$ cat src/rtl/dac_fmt_ddr.sv
// DAC output formatter: per-channel saturating offset, mode override (normal/mute/ramp/hold),
// offset-binary/two's-complement conversion, and registered phase-A/B words for a DDR output primitive.
module dac_fmt_ddr #(
    parameter int NUM_DAC = 2,
    parameter int DW      = 16,
    parameter int RAMP_W  = 16
) (
    input  logic                      clk,
    input  logic                      rst,
    input  logic [NUM_DAC*2*DW-1:0]   din,
    input  logic                      din_valid,
    input  logic                      cfg_we,
    input  logic [3:0]                cfg_addr,
    input  logic [DW-1:0]             cfg_data,
    output logic [NUM_DAC*DW-1:0]     dac_a,
    output logic [NUM_DAC*DW-1:0]     dac_b,
    output logic [15:0]               underrun_cnt,
    output logic                      busy_mute
);

    typedef enum logic [1:0] {
        MODE_NORMAL = 2'd0,
        MODE_MUTE   = 2'd1,
        MODE_RAMP   = 2'd2,
        MODE_HOLD   = 2'd3
    } mode_t;

    localparam logic [DW-1:0] MSB = {1'b1, {(DW-1){1'b0}}};

    function automatic logic [DW-1:0] sat_add(input logic [DW-1:0] a, input logic [DW-1:0] b);
        logic [DW:0] sum;
        sum = {a[DW-1], a} + {b[DW-1], b};
        if (sum[DW] != sum[DW-1])
            sat_add = sum[DW] ? MSB : ~MSB;
        else
            sat_add = sum[DW-1:0];
    endfunction

    mode_t              mode_q, mode_d;
    logic               fmt_q, fmt_d;
    logic               fmt_s1_q, fmt_s1_d;
    logic [RAMP_W-1:0]  step_q, step_d;
    logic [DW-1:0]      r_q, r_d;
    logic               ramp_act_q, ramp_act_d;
    logic [15:0]        cnt_q, cnt_d;
    logic               busy_q, busy_d;

    logic               cfg_ctl_we;
    logic               cnt_clr;
    logic [DW-1:0]      step_ext;
    logic [DW-1:0]      ramp_base;
    logic [DW-1:0]      ramp_a;
    logic [DW-1:0]      ramp_b;

    assign cfg_ctl_we = cfg_we && (cfg_addr == 4'd8);
    assign cnt_clr    = cfg_ctl_we && cfg_data[3];
    assign step_ext   = DW'(step_q);

    // The ramp restarts from zero whenever it was not running on the previous sample.
    assign ramp_base  = ramp_act_q ? r_q : '0;
    assign ramp_a     = ramp_base;
    assign ramp_b     = ramp_base + step_ext;

    always_comb begin
        mode_d     = mode_q;
        fmt_d      = fmt_q;
        step_d     = step_q;
        if (cfg_ctl_we) begin
            mode_d = mode_t'(cfg_data[1:0]);
            fmt_d  = cfg_data[2];
        end
        if (cfg_we && (cfg_addr == 4'd9))
            step_d = cfg_data[RAMP_W-1:0];

        fmt_s1_d   = fmt_q;
        ramp_act_d = (mode_q == MODE_RAMP);
        r_d        = (mode_q == MODE_RAMP) ? (ramp_base + (step_ext << 1)) : r_q;
        busy_d     = (mode_d != MODE_NORMAL);

        cnt_d      = cnt_q;
        if (cnt_clr)
            cnt_d = '0;
        else if ((mode_q == MODE_NORMAL) && !din_valid && (cnt_q != 16'hFFFF))
            cnt_d = cnt_q + 16'd1;
    end

    always_ff @(posedge clk or negedge rst) begin
        if (!rst) begin
            mode_q     <= MODE_MUTE;
            fmt_q      <= 1'b0;
            fmt_s1_q   <= 1'b0;
            step_q     <= RAMP_W'(1);
            r_q        <= '0;
            ramp_act_q <= 1'b0;
            cnt_q      <= '0;
            busy_q     <= 1'b1;
        end else begin
            mode_q     <= mode_d;
            fmt_q      <= fmt_d;
            fmt_s1_q   <= fmt_s1_d;
            step_q     <= step_d;
            r_q        <= r_d;
            ramp_act_q <= ramp_act_d;
            cnt_q      <= cnt_d;
            busy_q     <= busy_d;
        end
    end

    assign underrun_cnt = cnt_q;
    assign busy_mute    = busy_q;

    genvar gi;
    generate
        for (gi = 0; gi < NUM_DAC; gi++) begin : g_ch
            logic [DW-1:0] off_q, off_d;
            logic [DW-1:0] sa_q, sa_d;
            logic [DW-1:0] sb_q, sb_d;
            logic [DW-1:0] oa_q, oa_d;
            logic [DW-1:0] ob_q, ob_d;
            logic [DW-1:0] din_a;
            logic [DW-1:0] din_b;

            assign din_a = din[(2*gi)*DW +: DW];
            assign din_b = din[(2*gi+1)*DW +: DW];

            always_comb begin
                off_d = off_q;
                if (cfg_we && (cfg_addr == 4'(gi)))
                    off_d = cfg_data;

                sa_d = sa_q;
                sb_d = sb_q;
                case (mode_q)
                    MODE_NORMAL: begin
                        if (din_valid) begin
                            sa_d = sat_add(din_a, off_q);
                            sb_d = sat_add(din_b, off_q);
                        end
                    end
                    MODE_MUTE: begin
                        sa_d = '0;
                        sb_d = '0;
                    end
                    MODE_RAMP: begin
                        sa_d = ramp_a;
                        sb_d = ramp_b;
                    end
                    default: ;
                endcase

                oa_d = fmt_s1_q ? sa_q : (sa_q ^ MSB);
                ob_d = fmt_s1_q ? sb_q : (sb_q ^ MSB);
            end

            always_ff @(posedge clk or negedge rst) begin
                if (!rst) begin
                    off_q <= '0;
                    sa_q  <= '0;
                    sb_q  <= '0;
                    oa_q  <= MSB;
                    ob_q  <= MSB;
                end else begin
                    off_q <= off_d;
                    sa_q  <= sa_d;
                    sb_q  <= sb_d;
                    oa_q  <= oa_d;
                    ob_q  <= ob_d;
                end
            end

            assign dac_a[gi*DW +: DW] = oa_q;
            assign dac_b[gi*DW +: DW] = ob_q;
        end
    endgenerate

endmodule

$ cat config.mk
export PLATFORM = asap7
export DESIGN_NAME = dac_fmt_ddr
export DESIGN_NICKNAME = d
export VERILOG_FILES = /design/src/rtl/dac_fmt_ddr.sv
export SDC_FILE = /design/constraint.sdc
export NUM_CORES = 1
export LEC_CHECK = 0
export BUFFER_PORTS_ARGS = -buffer_cell BUFx2_ASAP7_75t_R
export CAP_MARGIN = 30
export CORE_UTILIZATION = 45
export CORNER = TC
export CTS_CLUSTER_DIAMETER = 10
export CTS_CLUSTER_SIZE = 14
export DETAILED_ROUTE_END_ITERATION = 12
export GPL_ROUTABILITY_DRIVEN = 0
export HOLD_SLACK_MARGIN = 12.0
export PLACE_DENSITY = 0.71
export SLEW_MARGIN = 10
export SYNTH_ARGS = -nofsm -noshare
export SYNTH_HDL_FRONTEND = slang
export SYNTH_SLANG_ARGS = --single-unit
$ cat constraint.sdc
# times in ps, capacitances in fF
create_clock -name clk -period 820 [get_ports clk]
set_clock_uncertainty 15 [all_clocks]
set_input_delay 41 -clock clk [delete_from_list [all_inputs] [get_ports clk]]
set_output_delay 41 -clock clk [all_outputs]
set_load 2 [all_outputs]
$ cat asap7_excerpts/config.mk
# Excerpt of asap7/config.mk
# A value set with ?= is a default, which the design's own settings replace.
export DONT_USE_CELLS          = *x1p*_ASAP7* *xp*_ASAP7*
export DONT_USE_CELLS          += SDF* ICG*
export MIN_ROUTING_LAYER       ?= M2
export MIN_CLK_ROUTING_LAYER   ?= M4
export MAX_ROUTING_LAYER       ?= M7
$ cat asap7_excerpts/tech.lef
# Excerpt of asap7/lef/asap7_tech_1x_201209.lef
LAYER M2
  TYPE ROUTING ;
  DIRECTION HORIZONTAL ;
  WIDTH 0.018 ;
  PITCH 0.045 0.036 ;
END M2
LAYER M3
  TYPE ROUTING ;
  DIRECTION VERTICAL ;
  PITCH 0.036 ;
  WIDTH 0.018 ;
END M3
LAYER M4
  TYPE ROUTING ;
  DIRECTION HORIZONTAL ;
  PITCH 0.048 ;
  WIDTH 0.024 ;
END M4
LAYER M5
  TYPE ROUTING ;
  DIRECTION VERTICAL ;
  PITCH 0.048 ;
  WIDTH 0.024 ;
END M5
LAYER M6
  TYPE ROUTING ;
  DIRECTION HORIZONTAL ;
  PITCH 0.064 ;
  WIDTH 0.032 ;
END M6
LAYER M7
  TYPE ROUTING ;
  DIRECTION VERTICAL ;
  PITCH 0.064 ;
  WIDTH 0.032 ;
  TYPE ROUTING ;
  DIRECTION VERTICAL ;
END M7
# Excerpt of asap7/lef/asap7sc7p5t_28_R_1x_220121a.lef
SITE asap7sc7p5t
  CLASS CORE ;
  SIZE 0.054 BY 0.270 ;
END asap7sc7p5t
$ cat asap7_excerpts/setRC.tcl
# Excerpt of asap7/setRC.tcl
# kohm/um and fF/um, for estimates until the routed wires are extracted.
set_layer_rc -layer M2 -resistance 4.62311E-02 -capacitance 1.84542E-01
set_layer_rc -layer M3 -resistance 3.63251E-02 -capacitance 1.53955E-01
set_layer_rc -layer M4 -resistance 2.03083E-02 -capacitance 1.89434E-01
set_layer_rc -layer M5 -resistance 1.93005E-02 -capacitance 1.71593E-01
set_layer_rc -layer M6 -resistance 1.18619E-02 -capacitance 1.76146E-01
set_layer_rc -layer M7 -resistance 1.25311E-02 -capacitance 1.47030E-01
set_wire_rc -signal -resistance 3.23151E-02 -capacitance 1.73323E-01
set_wire_rc -clock -resistance 5.13971E-02 -capacitance 1.44549E-01
$ cat asap7_excerpts/cells.lib
/* An excerpt, not the whole library; the values are those that the flow read. It holds, for a
   selection of cell families, the type with the most total area after synthesis (run 1). It also
   covers part of the worst setup path after synthesis (run 1). Delay tables are given for some arcs
   of that path, cut to the rows and columns near its slews and loads. Where several tables fit an
   arc's edges, the slowest sets its delay; tables that set no delay on this path are left out.
   Further tables are examples, with their first few index points only. All files have the units and
   conditions of the first. Other cells, attributes and tables are omitted. */
/* asap7/lib/NLDM/asap7sc7p5t_AO_RVT_TT_nldm_211120.lib.gz */
library (asap7sc7p5t_AO_RVT_TT_nldm_211120) {
  delay_model : table_lookup;
  capacitive_load_unit (1,ff);
  leakage_power_unit : "1pW";
  time_unit : "1ps";
  voltage_unit : "1V";
  nom_temperature : 25;
  nom_voltage : 0.7;
  operating_conditions (PVT_0P7V_25C) {
    process : 1;
    temperature : 25;
    voltage : 0.7;
  }
  lu_table_template (delay_template_7x7_x1) {
    variable_1 : input_net_transition;
    variable_2 : total_output_net_capacitance;
  }
  cell (AO32x1_ASAP7_75t_R) {
    area : 0.11664;
    pin (Y) {
      direction : output;
      function : "(A1 * A2 * A3) + (B1 * B2)";
      timing () {
        related_pin : "A1";
        timing_sense : positive_unate;
        timing_type : combinational;
        when : "(A2 * A3 * B1 * !B2)";
        cell_fall (delay_template_7x7_x1) {
          index_1 ("10, 20, 40");
          index_2 ("1.44, 2.88");
          values ( \
            "31.2992, 36.9718", \
            "33.7406, 39.4078", \
            "38.5225, 44.2085" \
          );
        }
      }
    }
    pin (A1) {
      direction : input;
      capacitance : 0.502399;
    }
    pin (A2) {
      direction : input;
      capacitance : 0.416872;
    }
    pin (A3) {
      direction : input;
      capacitance : 0.465327;
    }
    pin (B1) {
      direction : input;
      capacitance : 0.443051;
    }
    pin (B2) {
      direction : input;
      capacitance : 0.401133;
    }
  }
}
/* asap7/lib/NLDM/asap7sc7p5t_INVBUF_RVT_TT_nldm_220122.lib.gz */
library (asap7sc7p5t_INVBUF_RVT_TT_nldm_211120) {
  lu_table_template (delay_template_7x7_x1) {
    variable_1 : input_net_transition;
    variable_2 : total_output_net_capacitance;
  }
  cell (INVx1_ASAP7_75t_R) {
    area : 0.04374;
    leakage_power () {
      value : 51.1588;
    }
    pin (Y) {
      direction : output;
      function : "!A";
      timing () {
        related_pin : "A";
        timing_sense : negative_unate;
        timing_type : combinational;
        cell_fall (delay_template_7x7_x1) {
          index_1 ("10, 20, 40, 80");
          index_2 ("1.44, 2.88, 5.76, 11.52");
          values ( \
            "10.1596, 14.8368, 24.1492, 42.761", \
            "13.3743, 18.4017, 27.697, 46.399", \
            "17.8226, 24.5832, 35.049, 53.655", \
            "23.7179, 33.1966, 47.1425, 68.0362" \
          );
        }
      }
    }
    pin (A) {
      direction : input;
      capacitance : 0.619928;
    }
  }
}
/* asap7/lib/NLDM/asap7sc7p5t_OA_RVT_TT_nldm_211120.lib.gz */
library (asap7sc7p5t_OA_RVT_TT_nldm_211120) {
  cell (OA21x2_ASAP7_75t_R) {
    area : 0.10206;
    leakage_power () {
      value : 177.822;
    }
    pin (Y) {
      direction : output;
      function : "(A1 * B) + (A2 * B)";
    }
    pin (A1) {
      direction : input;
      capacitance : 0.554684;
    }
    pin (A2) {
      direction : input;
      capacitance : 0.584891;
    }
    pin (B) {
      direction : input;
      capacitance : 0.572654;
    }
  }
}
/* asap7/lib/NLDM/asap7sc7p5t_SEQ_RVT_TT_nldm_220123.lib */
library (asap7sc7p5t_SEQ_RVT_TT_nldm_220123) {
  lu_table_template (delay_template_7x7) {
    variable_1 : input_net_transition;
    variable_2 : total_output_net_capacitance;
  }
  power_lut_template (passive_power_template_7x1) {
    variable_1 : input_transition_time;
  }
  cell (DFFASRHQNx1_ASAP7_75t_R) {
    area : 0.37908;
    leakage_power () {
      value : 288.555;
    }
    pin (QN) {
      direction : output;
      function : "IQN";
      timing () {
        related_pin : "CLK";
        timing_sense : non_unate;
        timing_type : rising_edge;
        cell_rise (delay_template_7x7) {
          index_1 ("5, 10, 20");
          index_2 ("1.44, 2.88");
          values ( \
            "56.4726, 65.0016", \
            "58.1956, 66.7304", \
            "61.5683, 70.0939" \
          );
        }
      }
    }
    pin (CLK) {
      direction : input;
      capacitance : 0.462899;
      internal_power () {
        when : "(!D * !RESETN * !SETN * !QN)";
        rise_power (passive_power_template_7x1) {
          index_1 ("5, 10, 20");
          values ( \
            "0.267014, 0.264108, 0.259228" \
          );
        }
      }
    }
    pin (D) {
      direction : input;
      capacitance : 0.561679;
    }
    pin (RESETN) {
      direction : input;
      capacitance : 0.73979;
    }
    pin (SETN) {
      direction : input;
      capacitance : 1.07945;
    }
    ff (IQN,IQNN) {
      clear : "!SETN";
      clocked_on : "CLK";
      next_state : "!D";
      preset : "!RESETN";
    }
  }
}
/* asap7/lib/NLDM/asap7sc7p5t_SIMPLE_RVT_TT_nldm_211120.lib.gz */
library (asap7sc7p5t_SIMPLE_RVT_TT_nldm_211120) {
  lu_table_template (delay_template_7x7_x1) {
    variable_1 : input_net_transition;
    variable_2 : total_output_net_capacitance;
  }
  power_lut_template (power_template_7x7_x1) {
    variable_1 : input_transition_time;
    variable_2 : total_output_net_capacitance;
  }
  cell (AND2x2_ASAP7_75t_R) {
    area : 0.08748;
    pin (Y) {
      direction : output;
      function : "(A * B)";
      timing () {
        related_pin : "B";
        timing_sense : positive_unate;
        timing_type : combinational;
        cell_fall (delay_template_7x7_x1) {
          index_1 ("20, 40");
          index_2 ("1.44, 2.88");
          values ( \
            "24.3725, 27.4639", \
            "30.8326, 34.0313" \
          );
        }
      }
    }
    pin (A) {
      direction : input;
      capacitance : 0.483326;
    }
    pin (B) {
      direction : input;
      capacitance : 0.526322;
    }
  }
  cell (FAx1_ASAP7_75t_R) {
    area : 0.20412;
    pin (CON) {
      direction : output;
      function : "(!A * !B) + (!A * !CI) + (!B * !CI)";
    }
    pin (SN) {
      direction : output;
      function : "(A * B * !CI) + (A * !B * CI) + (!A * B * CI) + (!A * !B * !CI)";
      timing () {
        related_pin : "CON";
        timing_sense : negative_unate;
        timing_type : combinational_fall;
        when : "(A * B * !CI)";
        cell_fall (delay_template_7x7_x1) {
          index_1 ("80, 160, 320");
          index_2 ("1.44, 2.88");
          values ( \
            "30.5483, 41.0534", \
            "39.9598, 54.6252", \
            "51.6344, 71.6335" \
          );
        }
      }
    }
    pin (A) {
      direction : input;
      capacitance : 1.82696;
    }
    pin (B) {
      direction : input;
      capacitance : 1.99671;
    }
    pin (CI) {
      direction : input;
      capacitance : 1.49446;
    }
  }
  cell (MAJx2_ASAP7_75t_R) {
    area : 0.13122;
    leakage_power () {
      value : 196.641;
    }
    pin (Y) {
      direction : output;
      function : "(A * B) + (A * C) + (B * C)";
    }
    pin (A) {
      direction : input;
      capacitance : 0.597618;
    }
    pin (B) {
      direction : input;
      capacitance : 1.12771;
    }
    pin (C) {
      direction : input;
      capacitance : 0.95901;
    }
  }
  cell (XNOR2x2_ASAP7_75t_R) {
    area : 0.16038;
    leakage_power () {
      value : 236.537;
    }
    pin (Y) {
      direction : output;
      function : "(A * B) + (!A * !B)";
      internal_power () {
        related_pin : "B";
        when : "!A";
        rise_power (power_template_7x7_x1) {
          index_1 ("5, 10");
          index_2 ("1.44, 2.88, 5.76");
          values ( \
            "0.489691, 0.497529, 0.505231", \
            "0.485732, 0.493245, 0.500665" \
          );
        }
      }
    }
    pin (A) {
      direction : input;
      capacitance : 0.972655;
    }
    pin (B) {
      direction : input;
      capacitance : 0.940348;
    }
  }
}
The excerpt's cells in the synthesized netlist (run 1)
Cells by type
  DFFASRHQNx1: count 214, area of all instances 81.123 µm²
  XNOR2x2: count 113, area of all instances 18.123 µm²
  INVx1: count 257, area of all instances 11.241 µm²
  OA21x2: count 110, area of all instances 11.227 µm²
  MAJx2: count 80, area of all instances 10.498 µm²
  AND2x2: count 54, area of all instances 4.724 µm²
  FAx1: count 11, area of all instances 2.245 µm²
  AO32x1: count 11, area of all instances 1.283 µm²
  other types (35): count 638, area of all instances 66.222 µm²
  total: count 1488, area of all instances 206.686 µm²

Worst setup path after synthesis (run 1), arc by arc
OpenSTA, ideal clock, no wires.
Launch
  path kind: flip-flop to flip-flop
  launch clock arrival: 0.0 ps
Arc by arc
  DFFASRHQNx1: arc CLK -> QN, transitions rise -> rise, input slew 0.0 ps, fanout 2, load 1.61 fF, cell delay 55.8 ps
  INVx1: arc A -> Y, transitions rise -> fall, input slew 27.9 ps, fanout 5, load 5.47 fF, cell delay 29.6 ps
  AO22x1: arc A1 -> Y, transitions fall -> fall, input slew 40.7 ps, fanout 1, load 0.39 fF, cell delay 32.8 ps
  AO22x1: arc B1 -> Y, transitions fall -> fall, input slew 9.7 ps, fanout 4, load 3.28 fF, cell delay 36.3 ps
  AO21x1: arc A1 -> Y, transitions fall -> fall, input slew 27.7 ps, fanout 2, load 1.44 fF, cell delay 29.6 ps
  AO32x1: arc A2 -> Y, transitions fall -> fall, input slew 14.8 ps, fanout 2, load 0.97 fF, cell delay 31.7 ps
  AO32x1: arc A1 -> Y, transitions fall -> fall, input slew 13.6 ps, fanout 2, load 1.93 fF, cell delay 34.1 ps
  MAJx2: arc C -> Y, transitions fall -> fall, input slew 19.7 ps, fanout 1, load 0.96 fF, cell delay 30.3 ps
  MAJx2: arc C -> Y, transitions fall -> fall, input slew 11.0 ps, fanout 2, load 2.48 fF, cell delay 31.6 ps
  MAJx2: arc C -> Y, transitions fall -> fall, input slew 16.1 ps, fanout 1, load 0.96 fF, cell delay 29.3 ps
  MAJx2: arc C -> Y, transitions fall -> fall, input slew 10.8 ps, fanout 1, load 1.49 fF, cell delay 29.1 ps
  FAx1: arc CI -> CON, transitions fall -> rise, input slew 12.5 ps, fanout 5, load 3.66 fF, cell delay 44.2 ps
  FAx1: arc CON -> SN, transitions rise -> fall, input slew 85.7 ps, fanout 4, load 2.85 fF, cell delay 41.8 ps
  OR3x1: arc A -> Y, transitions fall -> fall, input slew 64.9 ps, fanout 9, load 4.24 fF, cell delay 55.0 ps
  AND2x2: arc B -> Y, transitions fall -> fall, input slew 35.8 ps, fanout 6, load 2.51 fF, cell delay 31.8 ps
  OA211x2: arc C -> Y, transitions fall -> fall, input slew 14.0 ps, fanout 1, load 0.57 fF, cell delay 37.6 ps
  AO21x1: arc B -> Y, transitions fall -> fall, input slew 12.6 ps, fanout 1, load 0.62 fF, cell delay 22.3 ps
  INVx1: arc A -> Y, transitions fall -> rise, input slew 9.7 ps, fanout 1, load 0.56 fF, cell delay 8.0 ps
End of the path
  arrival time: 610.9 ps
  required time: 786.2 ps
  path slack: 175.3 ps

==> impl_results.rst, run 1 <==
.. list-table::
   :header-rows: 1

   * - Metric
     - Value
   * - Die ar.
     - 549 µm²
   * - Worst-skew pair later-pin latency
     - 91 ps
   * - Pwr per Cell Area
     - between 7000 and 8000 nW/µm²
   * - Count of final setup violators
     - 0
   * - Final worst-path cycle share
     - 0.864
   * - Combined global-route utilization of all metal layers
     - 0.103
   * - Data arrival time of the critical path
     - ~760 ps
   * - Die boundary width
     - around 23 µm
   * - Total half-perimeter wirelength after legalization and detailed placement
     - between 3000 and 4000 µm
   * - Share of the core filled with cells in the final layout
     - 0.529
   * - Final routed wire length divided by cell count
     - about 2.3 µm
   * - CORE AREA
     - between 400 and 500 µm²
   * - Via count of the first global-routing pass
     - about 14000
   * - Synth Instances
     - 1488
   * - Die Y
     - about 23 µm
   * - Hold violation count in the final report
     - 0
   * - H-tree Lvls
     - 1
   * - Hold Buf Count CTS
     - 86
   * - Clock slew at reported path FFs
     - 14 ps
   * - Number of nets in the layout
     - about 2000
   * - Crit Path Class
     - reg -> reg
   * - Maximum number of pins on one net before global-route repair
     - roughly 120
   * - Worst Max-Slew Pin Slew
     - 249 ps
   * - CP max FO
     - 14
   * - Synth area leaders
     - DFFASRHQNx1_ASAP7_75t_R, XNOR2x2_ASAP7_75t_R, INVx1_ASAP7_75t_R
   * - Worst slew slack as a fraction of its limit
     - 0.222
   * - Unrepaired setup endpoints after global routing
     - no
   * - Number of placed instances with taps included
     - 1963
   * - Starting Density
     - 0.453
   * - Top achievable clock speed
     - between 1000 and 1500 MHz
   * - Max-Cap Viols
     - 0
   * - Most frequently used cell type in the post-synthesis netlist
     - INVx1_ASAP7_75t_R
   * - M2 routed wirelength after detailed routing
     - ~1700 µm
   * - Top post-synthesis cells by count
     - INVx1_ASAP7_75t_R, DFFASRHQNx1_ASAP7_75t_R, NAND2x1_ASAP7_75t_R
   * - # port buffers
     - about 170
   * - Synthesis-stage register bit count
     - 214
   * - Ant. Diodes
     - 0
   * - Data required time of the critical path
     - just under 900 ps
   * - Critical Path Start Type
     - flop
   * - Layout overhead on the synthesized area
     - 16.7%
   * - Number of top-level pins
     - about 170
   * - Num CTS Buffers
     - 19
   * - Tot Pwr
     - ~0.0018 W
   * - Routed wire length
     - between 4000 and 5000 µm
   * - Amount of wire on M3 after detailed routing
     - 2470 µm
   * - Max-slew violation total from the final report
     - 0
   * - Area share of the leading cell type in the synthesized netlist
     - 0.392
   * - Fraction of layout instances using a drive strength above 1
     - 0.417
   * - CTS root buf
     - BUFx8_ASAP7_75t_R
   * - Total negative setup slack
     - 0 ps
   * - Max Buffers Root-to-Sink
     - 3
   * - Post-Synthesis Mean Instance Area
     - 0.139 µm²
   * - Clock sinks
     - ~210
   * - CP endpoint kind
     - flop
   * - First-pass GRT wire length
     - ~7300 µm
   * - Via-per-instance ratio
     - 7.17
   * - Post-synthesis instance area
     - around 210 µm²
   * - Count of antenna-violating nets left after detailed routing
     - 0
   * - Count of TritonRoute iterations in the first routing pass
     - 4
   * - Unique masters post-synth
     - 43
   * - DRT iter0 DRCs
     - 357
   * - Floorplan row count
     - 79
   * - Library cell with the largest summed area after synthesis
     - DFFASRHQNx1_ASAP7_75t_R
   * - Final instance count without filler cells
     - between 2000 and 2500
   * - Gr ovfl total
     - 0
   * - Count of warnings emitted by yosys
     - 1
   * - Detail Route M4 WL
     - 475 µm
   * - Type of the most critical hold path
     - in -> reg
   * - Peak ir drop on the vdd network
     - roughly 3400 µV
   * - Sequential share of the synthesized area
     - 0.392
   * - Predominant post-synthesis flop cell
     - DFFASRHQNx1_ASAP7_75t_R
   * - Final min period
     - about 710 ps
   * - Async set-or-reset flop fraction in the synthesized netlist
     - 1.00
   * - CTS tree
     - done
   * - Post-CTS repair timing setup buffer count
     - 0
   * - Status
     - finished, final reports clean
   * - Static power due to leakage
     - about 160 nW
   * - Via count of the routed design
     - between 10000 and 15000
   * - DRC errors left
     - 0
cell families after synthesis:
logic type	Yosys count	share of synthesized area
buffers and inverters	330	0.0806
adders and majority gates	91	0.0617
other	1	0.000212
and+or+nand+nor	336	0.146
AOI/OAI and AO/OA	367	0.203
xor gates and xnor gates	149	0.116
DFF	214	0.392
worst paths after layout:
path                             startpoint           endpoint  slack, ps  cells past startpoint
setup / recovery           g_ch[0].off_q[0]   g_ch[0].sb_q[14]        112                     17
hold / removal                 cfg_data[11]  g_ch[1].off_q[11]         16                      5
setup reg to reg           g_ch[0].off_q[0]   g_ch[0].sb_q[14]        112                     17
hold reg to reg            g_ch[0].sa_q[13]   g_ch[0].oa_q[13]         32                      1
max in group asynchronous               rst   g_ch[1].off_q[8]        645                      7
min in group asynchronous               rst    g_ch[0].oa_q[3]         18                      6
metrics by stage:
stage	hold WS, ps	cell area [µm²]	setup WS (ps)
final	16.5	241	112
after global placement	34.8	228	134
after global routing	13.8	241	93.6
after floorplan	-0.668	216	175
after CTS	12.5	241	119
after detailed placement	34.6	228	124
report_power, final:
group | leakage (nW) | internal [W] | switching (W) | total [W]
Clock | 9.31 | 0.000148 | 0.000116 | 0.000264
Combinational | 112 | 0.000466 | 0.000418 | 0.000884
Sequential | 39.3 | 0.000503 | 0.000115 | 0.000618
cell type report:
cell class,count,area (µm²)
fillers,2356,215
well taps,158,4.61
flip-flops and latches,214,81.1
clock inverters,3,0.321
multi-input cells,943,109
clock buffers,19,5.66
repair buffers,263,19.9
tie cells,214,9.36
inverters,258,11.3
state kept, by name, indices dropped and copies added (netlist names):
name          flops
busy_mute         1
fmt_q             1
fmt_s1_q          1
g_ch.oa_q        32
g_ch.ob_q        32
g_ch.off_q       32
g_ch.sa_q        32
g_ch.sb_q        32
mode_q            2
r_q              16
ramp_act_q        1
step_ext         16
underrun_cnt     16
routing by layer:
metal	vias to the layer above	part of all wire	track usage
M5	0	0.039	0.0270
M2	8302	0.35	0.231
M6	0	0	0
M4	170	0.099	0.0197
M3	920	0.52	0.223
M1	5461	-	-
M7	-	0	0
critical path, stage by stage, from the launching register on:
cell	delay, ps
DFFASRHQNx1_ASAP7_75t_R	67
INVx1_ASAP7_75t_R	23
AND2x2_ASAP7_75t_R	30
MAJx2_ASAP7_75t_R	30
OA211x2_ASAP7_75t_R	32
OA22x2_ASAP7_75t_R	32
AO221x1_ASAP7_75t_R	32
OA211x2_ASAP7_75t_R	39
AND2x2_ASAP7_75t_R	26
OA22x2_ASAP7_75t_R	27
MAJx2_ASAP7_75t_R	28
MAJx2_ASAP7_75t_R	30
FAx1_ASAP7_75t_R	95
AO21x1_ASAP7_75t_R	73
OR3x1_ASAP7_75t_R	46
NOR2x1_ASAP7_75t_R	12
OR5x1_ASAP7_75t_R	22
OA22x2_ASAP7_75t_R	22
cells in the final DEF (no fill, tap or decap), drive strengths merged, types with 12 or more instances in the layout:
master / instances
BUF: 282
INV: 261
DFFASRHQN: 214
TIEHI: 214
NAND2: 119
XNOR2: 117
OA21: 110
MAJ: 80
AO21: 59
OA211: 57
AND2: 54
OR3: 52
AOI21: 48
OR2: 40
AND3: 34
XOR2: 32
OAI21: 27
NOR2: 18
AO221: 12
AO22: 12
Power figures use the tool's default switching activity.
==> run 2, diff against run 1 <==
--- a/config.mk
+++ b/config.mk
@@ -7,6 +7,7 @@
 export LEC_CHECK = 0
 export BUFFER_PORTS_ARGS = -buffer_cell BUFx2_ASAP7_75t_R
 export CAP_MARGIN = 30
+export CORE_MARGIN = 1.5
 export CORE_UTILIZATION = 45
 export CORNER = TC
 export CTS_CLUSTER_DIAMETER = 10
@@ -14,7 +15,7 @@
 export DETAILED_ROUTE_END_ITERATION = 12
 export GPL_ROUTABILITY_DRIVEN = 0
 export HOLD_SLACK_MARGIN = 12.0
-export PLACE_DENSITY = 0.71
+export PLACE_DENSITY = 0.64
 export SLEW_MARGIN = 10
 export SYNTH_ARGS = -nofsm -noshare
 export SYNTH_HDL_FRONTEND = slang
==> run 2 against run 1 <==
Count of clock-buffer cells in the layout is 1 higher. Combinational power hardly changed. Critical path depth fell by 1. Critical endpoint is now g_ch[0].sb_q[9]. Global-route usage fell by 0.31 points.
==> impl_results.rst, run 2 (synthesis gave the netlist of run 1 again) <==
.. list-table::
   :header-rows: 1

   * - Metric
     - Value
   * - Status
     - finished, final reports clean
   * - CP endpoint kind
     - flop
   * - Total negative setup slack
     - 0 ps (unchanged)
   * - Most common cell after layout, fill and taps aside
     - INVx1_ASAP7_75t_R
   * - Number of top-level pins
     - 169 (unchanged)
   * - Pwr per Cell Area
     - 7330 nW/µm² (about the same)
   * - # port buffers
     - 168 (unchanged)
   * - Data arrival time of the critical path
     - 761 ps (+4 ps)
   * - First-pass GRT wire length
     - 7550 µm (+3.5%)
   * - Top achievable clock speed
     - 1410 MHz (-0.33%)
   * - Setup slack after placement
     - 122 ps (-1.79 ps)
   * - CTS tree
     - done
   * - Max-slew violation total from the final report
     - 0 (unchanged)
   * - DRC errors left
     - 0 (unchanged)
   * - Via count of the routed design
     - 14700 (-1.0%)
   * - HP Start
     - din[45]
   * - Worst-skew pair later-pin latency
     - 90 ps (about the same)
   * - Crit Path Class
     - reg -> reg
   * - Top library cells by usage in the layout, fill and taps aside
     - INVx1_ASAP7_75t_R, BUFx2_ASAP7_75t_R, DFFASRHQNx1_ASAP7_75t_R, TIEHIx1_ASAP7_75t_R, NAND2x1_ASAP7_75t_R
   * - Starting Density
     - 0.459 (+0.00581)
   * - Peak ir drop on the vdd network
     - 3340 µV (-0.38%)
   * - DRT iter0 DRCs
     - 323 (-9.5%)
   * - M2 routed wirelength after detailed routing
     - 1850 µm (+12%)
   * - Max-Cap Viols
     - 0 (unchanged)
   * - Num CTS Buffers
     - 19 (unchanged)
   * - RR Endpoint
     - g_ch[0].sb_q[9]
   * - Crit path setup slack, layout
     - 109 ps (-2.31 ps)
   * - Ant. Diodes
     - 0 (unchanged)
   * - Worst slew slack as a fraction of its limit
     - 0.307 (+0.0854)
   * - Data required time of the critical path
     - 871 ps (about the same)
   * - Gr ovfl total
     - 0 (unchanged)
   * - Via-per-instance ratio
     - 7.09 (-1.1%)
   * - H-tree Lvls
     - 1 (unchanged)
   * - Die boundary width
     - 24.4 µm (+4.3%)
   * - Count of final setup violators
     - 0 (unchanged)
   * - Type of the most critical hold path
     - in -> reg
   * - Amount of wire on M3 after detailed routing
     - 2510 µm (+1.8%)
   * - Hold violation count in the final report
     - 0 (unchanged)
   * - CORE AREA
     - 450 µm² (-1.3%)
   * - Final min period
     - 711 ps (+2.31 ps)
   * - Count of TritonRoute iterations in the first routing pass
     - 4 (unchanged)
   * - Layout overhead on the synthesized area
     - 16.9%
   * - Count of antenna-violating nets left after detailed routing
     - 0 (unchanged)
   * - End of the worst hold path
     - g_ch[1].sa_q[14]
   * - CTS root buf
     - BUFx8_ASAP7_75t_R
   * - Clock sinks
     - 214 (unchanged)
   * - Total half-perimeter wirelength after legalization and detailed placement
     - 3960 µm (+6.2%)
   * - Number of nets in the layout
     - 2015 (+0.15%)
   * - Combined global-route utilization of all metal layers
     - 0.100 (-0.00307)
   * - Critical Path Start Type
     - flop
   * - Worst Max-Slew Pin Slew
     - 222 ps (-27.3 ps)
   * - Die ar.
     - 597 µm² (+8.7%)
   * - Maximum number of pins on one net before global-route repair
     - 134 (+8.1%)
   * - Post-CTS repair timing setup buffer count
     - 0 (unchanged)
   * - Unrepaired setup endpoints after global routing
     - no
   * - Path depth of the worst reg2reg path
     - 16 (-1)
   * - Via count of the first global-routing pass
     - 13400 (-1.4%)
   * - CP max FO
     - 13 (-1)
   * - Final routed wire length divided by cell count
     - 2.43 µm (+5.2%)
   * - Clock slew at reported path FFs
     - 13 ps (about the same)
   * - Final worst-path cycle share
     - 0.867 (+0.00282)
   * - Worst Hold Path Cells
     - 5 (unchanged)
   * - Routed wire length
     - 5030 µm (+5.2%)
   * - Fraction of layout instances using a drive strength above 1
     - 0.418 (+0.000912)
   * - Detail Route M4 WL
     - 446 µm (-6.1%)
   * - R2R Setup Slk
     - 109 ps (-2 ps)
   * - Static power due to leakage
     - 161 nW (+0.23%)
   * - Critical register-to-register path startpoint
     - g_ch[0].off_q[0]
   * - Die Y
     - 24.4 µm (+4.3%)
   * - Max Buffers Root-to-Sink
     - 3 (unchanged)
   * - Floorplan row count
     - 78 (-1.3%)
-- run 2: cell count changes in the layout (fill, tap and decap cells not counted) --
cell	delta
BUFx8_ASAP7_75t_R	+1
INVx5_ASAP7_75t_R	-1
BUFx2_ASAP7_75t_R	+4
BUFx3_ASAP7_75t_R	-1
CKINVDCx5p33_ASAP7_75t_R	+1
INVx3_ASAP7_75t_R	-1
-- run 2: layout make-up --
class                           instances  area (µm²)
Sequential cell                       214        81.1
Multi-Input combinational cell        943         109
Timing Repair Buffer                  266        20.1
Tie cell                              214        9.36
Clock inverter                          2       0.467
Tap cell                              156        4.55
Fill cell                            2413         209
Clock buffer                           20        5.83
Inverter                              258        11.3
-- run 2: timing repair --
| action | 4_1_cts | 5_1_grt |
|---|---|---|
| endpoints found under the setup margin | 0 | 0 |
| endpoints found under the hold margin | 156 | 1 |
| hold buffers | 89 | 1 |
-- run 2: through the flow --
step,cells,power [W],utilization,hold WS (ps),instance area [µm²]
2_1_floorplan,1701,0.00133,-,-0.668,216
3_3_place_gp,1960,0.00149,0.507,35.0,228
3_5_place_dp,1960,0.00150,0.507,35.1,228
4_1_cts,2071,0.00178,0.535,12.2,241
5_1_grt,2073,0.00184,0.537,13.0,242
6_report,2073,0.00177,0.537,14.9,242
-- run 2: power breakdown --
part           switching (W)  internal [W]  leakage [nW]
clock               0.000115      0.000151          9.49
combinational       0.000418      0.000466           112
sequential          0.000117      0.000503          39.3
-- run 2: per-layer routing --
metal  vias up  GRT usage
M7           -          0
M6           0          0
M5           2     0.0230
M4         157     0.0209
M3         835      0.210
M2        8243      0.233
M1        5466          -
-- run 2: critical path: stages, from the launching register on --
cell                     delay, ps
DFFASRHQNx1_ASAP7_75t_R         67
INVx1_ASAP7_75t_R               23
AND2x2_ASAP7_75t_R              31
MAJx2_ASAP7_75t_R               30
OA211x2_ASAP7_75t_R             33
OA22x2_ASAP7_75t_R              31
AO221x1_ASAP7_75t_R             30
OA211x2_ASAP7_75t_R             39
AND2x2_ASAP7_75t_R              27
OA22x2_ASAP7_75t_R              28
MAJx2_ASAP7_75t_R               28
MAJx2_ASAP7_75t_R               30
FAx1_ASAP7_75t_R               100
OR3x1_ASAP7_75t_R               76
OA211x2_ASAP7_75t_R             60
NAND2x1_ASAP7_75t_R             11
OA21x2_ASAP7_75t_R              26
-- run 2: worst max-delay path by stage --
stage,startpoint,endpoint,slack [ps],depth (start not counted)
6_report,g_ch[0].off_q[0],g_ch[0].sb_q[9],109,16
5_1_grt,g_ch[0].off_q[0],g_ch[0].sb_q[14],93,17
4_1_cts,g_ch[0].off_q[0],g_ch[0].sb_q[14],116,17
3_5_place_dp,g_ch[0].off_q[0],g_ch[0].sb_q[9],122,16
3_3_place_gp,g_ch[0].off_q[0],g_ch[0].sb_q[9],134,16
2_1_floorplan,g_ch[0].off_q[1],g_ch[0].sa_q[7],175,16
==> run 3, diff against run 2 <==
--- a/config.mk
+++ b/config.mk
@@ -6,7 +6,7 @@
 export NUM_CORES = 1
 export LEC_CHECK = 0
 export BUFFER_PORTS_ARGS = -buffer_cell BUFx2_ASAP7_75t_R
-export CAP_MARGIN = 30
+export CAP_MARGIN = 20
 export CORE_MARGIN = 1.5
 export CORE_UTILIZATION = 45
 export CORNER = TC
@@ -15,7 +15,7 @@
 export DETAILED_ROUTE_END_ITERATION = 12
 export GPL_ROUTABILITY_DRIVEN = 0
 export HOLD_SLACK_MARGIN = 12.0
-export PLACE_DENSITY = 0.64
+export PLACE_DENSITY = 0.65
 export SLEW_MARGIN = 10
 export SYNTH_ARGS = -nofsm -noshare
 export SYNTH_HDL_FRONTEND = slang
==> run 3 against run 2 <==
Clock power is 9.4% higher. Global-route usage hardly changed. Critical path type unchanged. Wire length is 0.20% higher. Final cell count hardly changed. Die area stayed put. Sequential power hardly changed.
==> impl_results.rst, run 3 (synthesis gave the netlist of run 1 again) <==
.. list-table::
   :header-rows: 1

   * - Metric
     - Value
   * - Status
     - finished, final reports clean
   * - Floorplan row count
     - 78 (unchanged)
   * - Final min period
     - 713 ps (+2.27 ps)
   * - Final worst-path cycle share
     - 0.869 (+0.00277)
   * - Via-per-instance ratio
     - 7.14 (+0.60%)
   * - Routed wire length
     - 5040 µm (+0.20%)
   * - CP endpoint kind
     - flop
   * - Starting Density
     - 0.459 (unchanged)
   * - Fraction of layout instances using a drive strength above 1
     - 0.419 (about the same)
   * - # port buffers
     - 168 (unchanged)
   * - Clock sinks
     - 214 (unchanged)
   * - H-tree Lvls
     - 1 (unchanged)
   * - Crit Path Class
     - reg -> reg
   * - Top Family by Delay on Critical Path
     - compound AO/OA/AOI/OAI gates
   * - Gr ovfl total
     - 0 (unchanged)
   * - Sequential power share
     - 0.344 (-0.006)
   * - Switching pwr
     - 0.000659 W (+1.3%)
   * - Count of TritonRoute iterations in the first routing pass
     - 4 (unchanged)
   * - Number of top-level pins
     - 169 (unchanged)
   * - Pwr per Cell Area
     - 7420 nW/µm² (+1.3%)
   * - Top achievable clock speed
     - 1400 MHz (-0.32%)
   * - Peak ir drop on the vdd network
     - 3540 µV (+6.0%)
   * - Max-Cap Viols
     - 0 (unchanged)
   * - Tot Pwr
     - 0.00179 W (+1.3%)
   * - Data arrival time of the critical path
     - 768 ps (+7 ps)
   * - Hold violation count in the final report
     - 0 (unchanged)
   * - Die ar.
     - 597 µm² (unchanged)
   * - Number of nets in the layout
     - 2012 (-0.15%)
   * - Die Y
     - 24.4 µm (unchanged)
   * - Worst-skew pair later-pin latency
     - 91 ps (about the same)
   * - Static power due to leakage
     - 161 nW (+0.12%)
   * - Worst slew slack as a fraction of its limit
     - 0.0770 (-0.230)
   * - Maximum number of pins on one net before global-route repair
     - 89 (-34%)
   * - Max Buffers Root-to-Sink
     - 3 (unchanged)
   * - Via count of the first global-routing pass
     - 13500 (+0.61%)
   * - R2R Setup Slk
     - 107 ps (-2 ps)
   * - Post-route worst hold slack
     - 9.06 ps (-5.80 ps)
   * - Most common cell after layout, fill and taps aside
     - INVx1_ASAP7_75t_R
   * - Worst Max-Slew Pin Slew
     - 295 ps (+73.6 ps)
   * - Crit-path cells
     - INVx1, AND2x2, MAJx2, OA211x2, OA22x2, AO221x1, OA211x2, AND2x2, OA22x2, MAJx2, MAJx2, FAx1, AO21x1, OR3x1, NOR2x1, OR5x1, OA22x2
   * - DRT iter0 DRCs
     - 330 (+2.2%)
   * - Share of total power consumed by net switching
     - 0.367 (about the same)
   * - Via count of the routed design
     - 14800 (+0.65%)
   * - Final routed wire length divided by cell count
     - 2.43 µm (+0.15%)
   * - Part of the total power dissipated in combinational logic
     - 0.493 (-0.006)
   * - Part of the power in the clock network
     - 0.163 (+0.012)
   * - Num CTS Buffers
     - 20 (+1)
   * - Data required time of the critical path
     - 875 ps (+4 ps)
   * - Max-slew violation total from the final report
     - 0 (unchanged)
   * - Count of antenna-violating nets left after detailed routing
     - 0 (unchanged)
   * - Combined global-route utilization of all metal layers
     - 0.100 (+0.000210)
   * - CORE AREA
     - 450 µm² (unchanged)
   * - Layout overhead on the synthesized area
     - 17.0% (about the same)
   * - Total negative setup slack
     - 0 ps (unchanged)
   * - Count of final setup violators
     - 0 (unchanged)
   * - Total half-perimeter wirelength after legalization and detailed placement
     - 3930 µm (-0.70%)
   * - CTS root buf
     - BUFx8_ASAP7_75t_R
   * - Ant. Diodes
     - 0 (unchanged)
   * - Critical path's largest stage delay
     - 97 ps (-2 ps)
   * - CTS tree
     - done
   * - Unrepaired setup endpoints after global routing
     - no
   * - Critical Path Start Type
     - flop
   * - CP max FO
     - 14 (+1)
   * - Clock slew at reported path FFs
     - 14 ps (about the same)
   * - Type of the most critical hold path
     - in -> async
   * - Sum of buffers and inverters on the critical path
     - 1 (unchanged)
   * - Top library cells by usage in the layout, fill and taps aside
     - INVx1_ASAP7_75t_R, BUFx2_ASAP7_75t_R, DFFASRHQNx1_ASAP7_75t_R, TIEHIx1_ASAP7_75t_R, NAND2x1_ASAP7_75t_R
   * - DRC errors left
     - 0 (unchanged)
   * - First-pass GRT wire length
     - 7550 µm (about the same)
   * - Die boundary width
     - 24.4 µm (unchanged)
   * - Internal power
     - 0.00114 W (+1.4%)
   * - Critical path's slowest cell
     - FAx1_ASAP7_75t_R
   * - Post-CTS repair timing setup buffer count
     - 0 (unchanged)
## run 3: cell count changes in the layout (fill, tap and decap cells not counted)
cell / previous run / this run
BUFx2_ASAP7_75t_R: 256 / 253
BUFx16f_ASAP7_75t_R: 16 / 17
BUFx24_ASAP7_75t_R: 1 / 0
BUFx3_ASAP7_75t_R: 6 / 7
BUFx6f_ASAP7_75t_R: 1 / 2
CKINVDCx11_ASAP7_75t_R: 0 / 1
CKINVDCx5p33_ASAP7_75t_R: 1 / 0
INVx4_ASAP7_75t_R: 0 / 1
INVx5_ASAP7_75t_R: 0 / 1
INVx6_ASAP7_75t_R: 0 / 1
INVx8_ASAP7_75t_R: 1 / 0
## run 3: metal layers
| layer | vias up | wire length [µm] | GRT usage |
|---|---|---|---|
| M6 | 0 | 0 | 0 |
| M5 | 0 | 196 | 0.0209 |
| M3 | 855 | 2470 | 0.209 |
| M4 | 145 | 492 | 0.0218 |
| M7 | - | 0 | 0 |
| M2 | 8335 | 1880 | 0.237 |
| M1 | 5464 | - | - |
## run 3: power by group through the flow
| stage | clock [W] | sequential, W | combinational [W] |
|---|---|---|---|
| 2_1_floorplan | 0 | 0.000583 | 0.000745 |
| 3_3_place_gp | 0 | 0.000623 | 0.000869 |
| 3_5_place_dp | 0 | 0.000624 | 0.000874 |
| 4_1_cts | 0.000294 | 0.000618 | 0.000887 |
| 5_1_grt | 0.000304 | 0.000628 | 0.000926 |
| 6_report | 0.000292 | 0.000618 | 0.000885 |
## run 3: area by class of cell
class | instances | area (µm²)
clock buffer | 23 | 6.43
timing repair buffer | 262 | 19.4
inverter | 258 | 11.3
sequential | 214 | 81.1
multi-input combinational | 943 | 109
clock inverter | 4 | 0.685
fill | 2476 | 209
tie | 214 | 9.36
tap | 156 | 4.55
## run 3: repair_timing
item,CTS,global route
endpoints found under the setup margin,0,0
hold endpoints to repair,162,0
hold buffers,86,0
## run 3: worst paths after layout
check                                 startpoint                to  cells past startpoint
min in group clk                         din[50]   g_ch[1].sb_q[2]                      5
max in group asynchronous                    rst   g_ch[0].sb_q[2]                      6
worst min register to register   g_ch[1].sa_q[1]   g_ch[1].oa_q[1]                      1
worst max register to register  g_ch[0].off_q[0]  g_ch[0].sb_q[14]                     17
worst min-delay path                         rst   underrun_cnt[9]                      5
worst max-delay path            g_ch[0].off_q[0]  g_ch[0].sb_q[14]                     17
## run 3: tightest hold or removal path, stage by stage
cell and delay [ps]:
BUFx2_ASAP7_75t_R 13, BUFx2_ASAP7_75t_R 15, BUFx2_ASAP7_75t_R 17, BUFx6f_ASAP7_75t_R 17
BUFx6f_ASAP7_75t_R 41
## run 3: through the flow
| stage | cells | util | cell area [µm²] | setup slack [ps] |
|---|---|---|---|---|
| 2_1_floorplan | 1701 | - | 216 | 175 |
| 3_3_place_gp | 1961 | 0.507 | 228 | 132 |
| 3_5_place_dp | 1961 | 0.507 | 228 | 122 |
| 4_1_cts | 2074 | 0.537 | 242 | 119 |
| 5_1_grt | 2074 | 0.537 | 242 | 94.5 |
| 6_report | 2074 | 0.537 | 242 | 107 |
